<file path="config.mk">
export PLATFORM = ihp-sg13g2
export DESIGN_NAME = gp_cmd_sequencer
export DESIGN_NICKNAME = d
export VERILOG_FILES = /design/src/rtl/gp_cmd_sequencer.sv
export SDC_FILE = /design/constraint.sdc
export NUM_CORES = 1
export LEC_CHECK = 0
export BUFFER_PORTS_ARGS = -buffer_cell sg13g2_buf_2
export CORE_UTILIZATION = 25
export CTS_CLUSTER_DIAMETER = 40
export DETAILED_ROUTE_END_ITERATION = 6
export PLACE_DENSITY_LB_ADDON = 0.12
export REMOVE_ABC_BUFFERS = 1
export SLEW_MARGIN = 10
export SYNTH_ARGS = -nofsm -noshare
export SYNTH_HDL_FRONTEND = slang
export SYNTH_SLANG_ARGS = --single-unit
</file>
<file path="constraint.sdc">
create_clock -name clk -period 2.1 [get_ports clk]
set_input_delay 0.42 -clock clk [delete_from_list [all_inputs] [get_ports clk]]
set_output_delay 0.42 -clock clk [all_outputs]
set_load 0.005 [all_outputs]
</file>
<file path="src/rtl/gp_cmd_sequencer.sv">
// Command-execution stage: fetches 64-bit commands from cmd_buffer and runs them as master bus transactions.
// Optional POLL retry bound is enabled by defining GP_POLL_TIMEOUT_EN.
module gp_cmd_sequencer #(
    parameter int CMD_WIDTH        = 64,
    parameter int DATA_WIDTH       = 32,
    parameter int ADDR_WIDTH       = 32,
    parameter int TRANS_ADDR_WIDTH = 8,
    parameter int POLL_TIMEOUT     = 1024
) (
    input  logic                        clk,
    input  logic                        rst_n,
    input  logic                        start,
    input  logic [TRANS_ADDR_WIDTH-1:0] start_addr,
    output logic                        busy,
    output logic                        done,
    output logic                        err,
    output logic                        cmd_rd_en,
    output logic [TRANS_ADDR_WIDTH-1:0] cmd_addr,
    input  logic                        cmd_rd_valid,
    input  logic [CMD_WIDTH-1:0]        cmd_out,
    output logic                        mst_o_valid,
    output logic [ADDR_WIDTH-1:0]       mst_o_addr,
    output logic [DATA_WIDTH-1:0]       mst_o_wr_data,
    output logic                        mst_o_rd0_wr1,
    input  logic                        mst_i_ready,
    input  logic                        mst_i_rd_valid,
    input  logic [DATA_WIDTH-1:0]       mst_i_rd_data
);

    localparam logic [1:0] OP_WRITE = 2'b00;
    localparam logic [1:0] OP_POLL  = 2'b01;
    localparam logic [1:0] OP_WAIT  = 2'b10;
    localparam logic [1:0] OP_END   = 2'b11;

`ifdef GP_POLL_TIMEOUT_EN
    localparam bit TIMEOUT_EN = 1'b1;
`else
    localparam bit TIMEOUT_EN = 1'b0;
`endif
    localparam logic [15:0] POLL_LIMIT = 16'(POLL_TIMEOUT - 1);

    typedef enum logic [2:0] {
        S_IDLE, S_FETCH, S_DECODE, S_REQ, S_RDWAIT, S_WAITCNT, S_NEXT
    } state_t;

    state_t                        r_state, w_state_next;
    logic [TRANS_ADDR_WIDTH-1:0]   r_ptr;
    logic [1:0]                    r_op;
    logic [ADDR_WIDTH-1:0]         r_addr;
    logic [DATA_WIDTH-1:0]         r_data, r_cnt, r_rd_data;
    logic                          r_wr, r_done, r_err, r_rd_pend;
    logic [15:0]                   r_attempts;

    logic [1:0]                    w_op;
    logic [ADDR_WIDTH-1:0]         w_cmd_addr;
    logic [DATA_WIDTH-1:0]         w_cmd_data, w_rd_data;
    logic                          w_accept, w_rd_valid, w_match, w_timeout;
    logic                          w_ptr_last, w_set_err, w_done_next;

    assign w_op       = cmd_out[CMD_WIDTH-1 -: 2];
    assign w_cmd_addr = {cmd_out[CMD_WIDTH-3:DATA_WIDTH], 2'b00};
    assign w_cmd_data = cmd_out[DATA_WIDTH-1:0];
    assign w_accept   = (r_state == S_IDLE) && start;
    // Read data that arrived together with ready is held in r_rd_data until RDWAIT consumes it.
    assign w_rd_valid = r_rd_pend || mst_i_rd_valid;
    assign w_rd_data  = r_rd_pend ? r_rd_data : mst_i_rd_data;
    assign w_match    = (w_rd_data == r_data);
    assign w_timeout  = TIMEOUT_EN && (r_attempts == POLL_LIMIT);
    assign w_ptr_last = &r_ptr[TRANS_ADDR_WIDTH-1:1];

    always_comb begin
        w_state_next = r_state;
        w_set_err    = 1'b0;
        w_done_next  = 1'b0;
        case (r_state)
            S_IDLE: begin
                if (start) begin
                    if (start_addr[0]) w_set_err = 1'b1;
                    else               w_state_next = S_FETCH;
                end
            end
            S_FETCH:  w_state_next = S_DECODE;
            S_DECODE: begin
                if (!cmd_rd_valid) begin
                    w_set_err    = 1'b1;
                    w_state_next = S_IDLE;
                end else begin
                    case (w_op)
                        OP_WRITE, OP_POLL: w_state_next = S_REQ;
                        OP_WAIT: w_state_next = (w_cmd_data == '0) ? S_NEXT : S_WAITCNT;
                        default: begin
                            w_done_next  = 1'b1;
                            w_state_next = S_IDLE;
                        end
                    endcase
                end
            end
            S_REQ: begin
                if (mst_i_ready) w_state_next = (r_op == OP_POLL) ? S_RDWAIT : S_NEXT;
            end
            S_RDWAIT: begin
                if (w_rd_valid) begin
                    if (w_match) begin
                        w_state_next = S_NEXT;
                    end else if (w_timeout) begin
                        w_set_err    = 1'b1;
                        w_state_next = S_IDLE;
                    end else begin
                        w_state_next = S_REQ;
                    end
                end
            end
            S_WAITCNT: begin
                if (r_cnt <= DATA_WIDTH'(1)) w_state_next = S_NEXT;
            end
            S_NEXT: begin
                // The last even word has no successor; never wrap the fetch back to 0.
                if (w_ptr_last) begin
                    w_set_err    = 1'b1;
                    w_state_next = S_IDLE;
                end else begin
                    w_state_next = S_FETCH;
                end
            end
            default: w_state_next = S_IDLE;
        endcase
    end

    always_ff @(posedge clk or negedge rst_n) begin
        if (!rst_n) begin
            r_state    <= S_IDLE;
            r_ptr      <= '0;
            r_op       <= OP_WRITE;
            r_addr     <= '0;
            r_data     <= '0;
            r_cnt      <= '0;
            r_rd_data  <= '0;
            r_wr       <= 1'b0;
            r_done     <= 1'b0;
            r_err      <= 1'b0;
            r_rd_pend  <= 1'b0;
            r_attempts <= '0;
        end else begin
            r_state <= w_state_next;
            r_done  <= w_done_next;

            if (w_accept)       r_err <= start_addr[0];
            else if (w_set_err) r_err <= 1'b1;

            if (w_accept && !start_addr[0])
                r_ptr <= start_addr;
            else if (r_state == S_NEXT && !w_ptr_last)
                r_ptr <= r_ptr + TRANS_ADDR_WIDTH'(2);

            if (r_state == S_DECODE && cmd_rd_valid) begin
                r_op       <= w_op;
                r_addr     <= w_cmd_addr;
                r_data     <= w_cmd_data;
                r_cnt      <= w_cmd_data;
                r_wr       <= (w_op == OP_WRITE);
                r_attempts <= '0;
            end else if (r_state == S_WAITCNT) begin
                r_cnt <= r_cnt - DATA_WIDTH'(1);
            end

            if (r_state == S_REQ && mst_i_ready && mst_i_rd_valid && r_op == OP_POLL) begin
                r_rd_pend <= 1'b1;
                r_rd_data <= mst_i_rd_data;
            end else if (r_state == S_RDWAIT) begin
                r_rd_pend <= 1'b0;
            end

            if (r_state == S_RDWAIT && w_rd_valid && !w_match)
                r_attempts <= r_attempts + 16'd1;
        end
    end

    assign busy          = (r_state != S_IDLE);
    assign done          = r_done;
    assign err           = r_err;
    assign cmd_rd_en     = (r_state == S_FETCH);
    assign cmd_addr      = r_ptr;
    assign mst_o_valid   = (r_state == S_REQ);
    assign mst_o_addr    = r_addr;
    assign mst_o_wr_data = r_data;
    assign mst_o_rd0_wr1 = r_wr;

endmodule
</file>
==> impl_results.md <==
- Run status: complete, but fails checks
- Violated checks: fanout limit
- Final core occ: 32.8%
- P&R area growth vs syn: 27.9%
- GP Congestion: 0.551
- Compound-Gate Fraction of Synth Area: 6.61%
- Number of DRC markers in iteration 0: 208
- Fmax: 596 MHz
- Worst slew pin tran: 406 ps
- RSZ-0062 raised after global routing: no
- Yosys warns: 1
- Max-fanout violation count: 1
- Leading cell type in the layout, fill and taps excluded: buf_2
- Post-synthesis mux area share: 15.4%
- Via/cell ratio: 5.91
- Most frequent cells in the layout: buf_2, dfrbpq_1, mux2_1
- TritonCTS Buffers: 49
- Detailed Place HPWL: 25900 µm
- Num tapcells: 0
- Xor/xnor share of the synthesized area: 5.31%
- Post-synth top area share: 55.4%
- Resize count post-CTS: 0
- Final setup viols: 0
- Metal4 wire length: 291 µm
- Simple-gate share of the synthesized area: 13.2%
- CTS Buffer Depth: 3
- Max H-tree Level: 5
- Worst EP required: 2350 ps
- Synth cell types: 31
- Setup Skew: 7.45 ps
- Pwr dens: 743 mW/mm²
- Detail Route Antenna Nets: 0
- Largest net degree at the start of global routing: 17
- Drt pass-1 iters: 4
- Starting Density: 25.6%
- Initial antenna violation count: 0
- Core box area: 0.0490 mm²
- Die area: 0.0672 mm²
- Total global-route track usage: 6.36%
- Delay-heaviest family, CP: simple AND/OR/NAND/NOR gates
- Congestion Overflow GR: 0
- Arrival time at the worst endpoint: 1930 ps
- Ant. Diodes: 0
- Total wire length: 32300 µm
- Vias in the first global route: 6141
- Top FF cell, synth: dfrbpq_1
- Clock transition at path regs: 30 ps
- Crit path time final: 1680 ps
- Slew headroom: 83.8%
- Seq/Total Area, Yosys: 55.4%
- Cell with the largest stage delay on the worst path: nor4_1
- Port bufs: 184
- Die span in y: 259 µm
- Max_cap viols: 0
- Placed inst area: 0.0145 mm²
- Area leader, netlist: dfrbpq_1
- Crit. End Element: flop
- # IOs: 188
- Period utilization: 79.8%
- Hold Vio Cnt, Final: 0
- Combinational family with the most area after synthesis: multiplexers
- Sequential cell area: 0.00696 mm²
- CTS tree: built
- Leakage power: 2.15 µW
- Mapped Cells: 627
- Syn Std Cell Area: 0.0126 mm²
- DR WL/cell: 35.6 µm
- First-pass GRT wire length: 47400 µm
- Hold Buf Count CTS: 0
- Critical path cell sequence: buf_8 > buf_1 > mux2_1 > xnor2_1 > nand4_1 > nor4_1 > nand2_1 > a21o_1
- Metal2 Wirelength: 15300 µm
- Std cell rows: 58
- CP Class: flop to flop
- Metal3 WL post-DR: 16700 µm
- Multi-input logic area: 0.00510 mm²
- CP Max Fanout: 6
- Post-CTS Setup Repair Bufs: 0
- Drc violations: 0
- Fin nets: 1007
- Share of cells above drive strength 1: 27.3%
- Maximum VDD drop: 0.0161 V
- Register bit total from synthesis: 142
- CTS sink cnt: 142
- Slew Viols, Final: 0
- # fillers: 3233
- Buffers and inverters on the worst path: 2
- Die X: 259 µm
- Via count: 5374
- Design Power: 11900 µW
- Clock root cell: buf_8
- Skew-Pair Late Insertion Delay: 370 ps
- Synth area leaders: dfrbpq_1, mux2_1, xnor2_1
- Post-route cell area: 0.0161 mm²
- Max incr delay on CP: 280 ps
- Min-Delay Path Class: input pin to flop
- CP startpoint kind: flop
- Synth Area per Inst: 20.0 µm²
==> power breakdown <==
group	switching (µW)	internal [µW]
clock	1020	2280
sequential	581	5290
combinational	1230	1550
total	2830	9110
==> worst register-to-register path: cells and delay by family, from the launching register on <==
family          cells  stage delay [ps]
buf+inv             2              270
xor+xnor            1              100
simple gates        3              650
mux                 1              210
flops               1              190
compound gates      1              140
==> Yosys cell counts (all sizes together), types with 9 or more instances <==
cell,n
nand2,51
xnor2,37
mux2,107
nand3,19
o21ai,53
nor2,19
nand4,15
a21o,9
xor2,9
inv,30
dfrbpq,142
nor4,17
a21oi,10
nor3,15
buf,37
==> stage by stage <==
stage	worst slack (ps)	std cells	TNS, ps	hold slack (ps)
4_1_cts	364	909	0	192
2_1_floorplan	-596	592	-12810	271
5_1_grt	225	909	0	181
3_3_place_gp	336	846	0	292
3_5_place_dp	358	846	0	291
6_report	423	909	0	214
==> flip-flops by register name, summed over array words and instances (netlist names) <==
| register | cells |
|---|---|
| mst_o_rd0_wr1 | 1 |
| done | 1 |
| cmd_addr | 7 |
| r_op | 2 |
| mst_o_wr_data | 32 |
| r_rd_pend | 1 |
| r_state | 3 |
| err | 1 |
| r_cnt | 32 |
| r_rd_data | 32 |
| mst_o_addr | 30 |
==> final cells by class <==
class                      count  share of cell area [%]
clock inverter                14                   0.474
clock buffer                  49                    9.36
inverter                      30                    1.02
sequential                   142                    43.3
timing repair buffer         254                    14.0
tie                            3                   0.135
multi-input combinational    417                    31.7
==> cell families (layout without fill, tap and decap cells) <==
kind of cell           Yosys count  count (layout)
AO/OA/AOI/OAI                   84              84
XOR/XNOR                        46              46
buffers and inverters           67             347
flip-flops                     142             142
multiplexers                   107             107
other                            1               3
AND/OR/NAND/NOR                180             180
==> final timing paths <==
path | slack [ps] | start | to | cells past startpoint
worst max-delay path | 420 | r_rd_pend$_DFFE_PN0P_ | r_state[0]$_DFFE_PN0P_ | 8
max in group asynchronous | 1190 | rst_n | mst_o_addr[28]$_DFFE_PN0P_ | 4
worst min register to register | 300 | r_cnt[9]$_DFFE_PN0P_ | r_cnt[9]$_DFFE_PN0P_ | 2
worst max register to register | 420 | r_rd_pend$_DFFE_PN0P_ | r_state[0]$_DFFE_PN0P_ | 8
min in group asynchronous | 330 | rst_n | mst_o_wr_data[15]$_DFFE_PN0P_ | 1
worst min-delay path | 210 | start_addr[1] | cmd_addr[1]$_DFFE_PN0P_ | 3
==> routing by layer <==
layer	track usage [%]	share of wire (%)	up-vias
Metal1	-	-	2866
Metal2	13.6	47	2468
Metal3	11.9	52	38
Metal4	0.0765	0.90	2
Metal5	0	0.0062	-
Power figures use the tool's default switching activity.
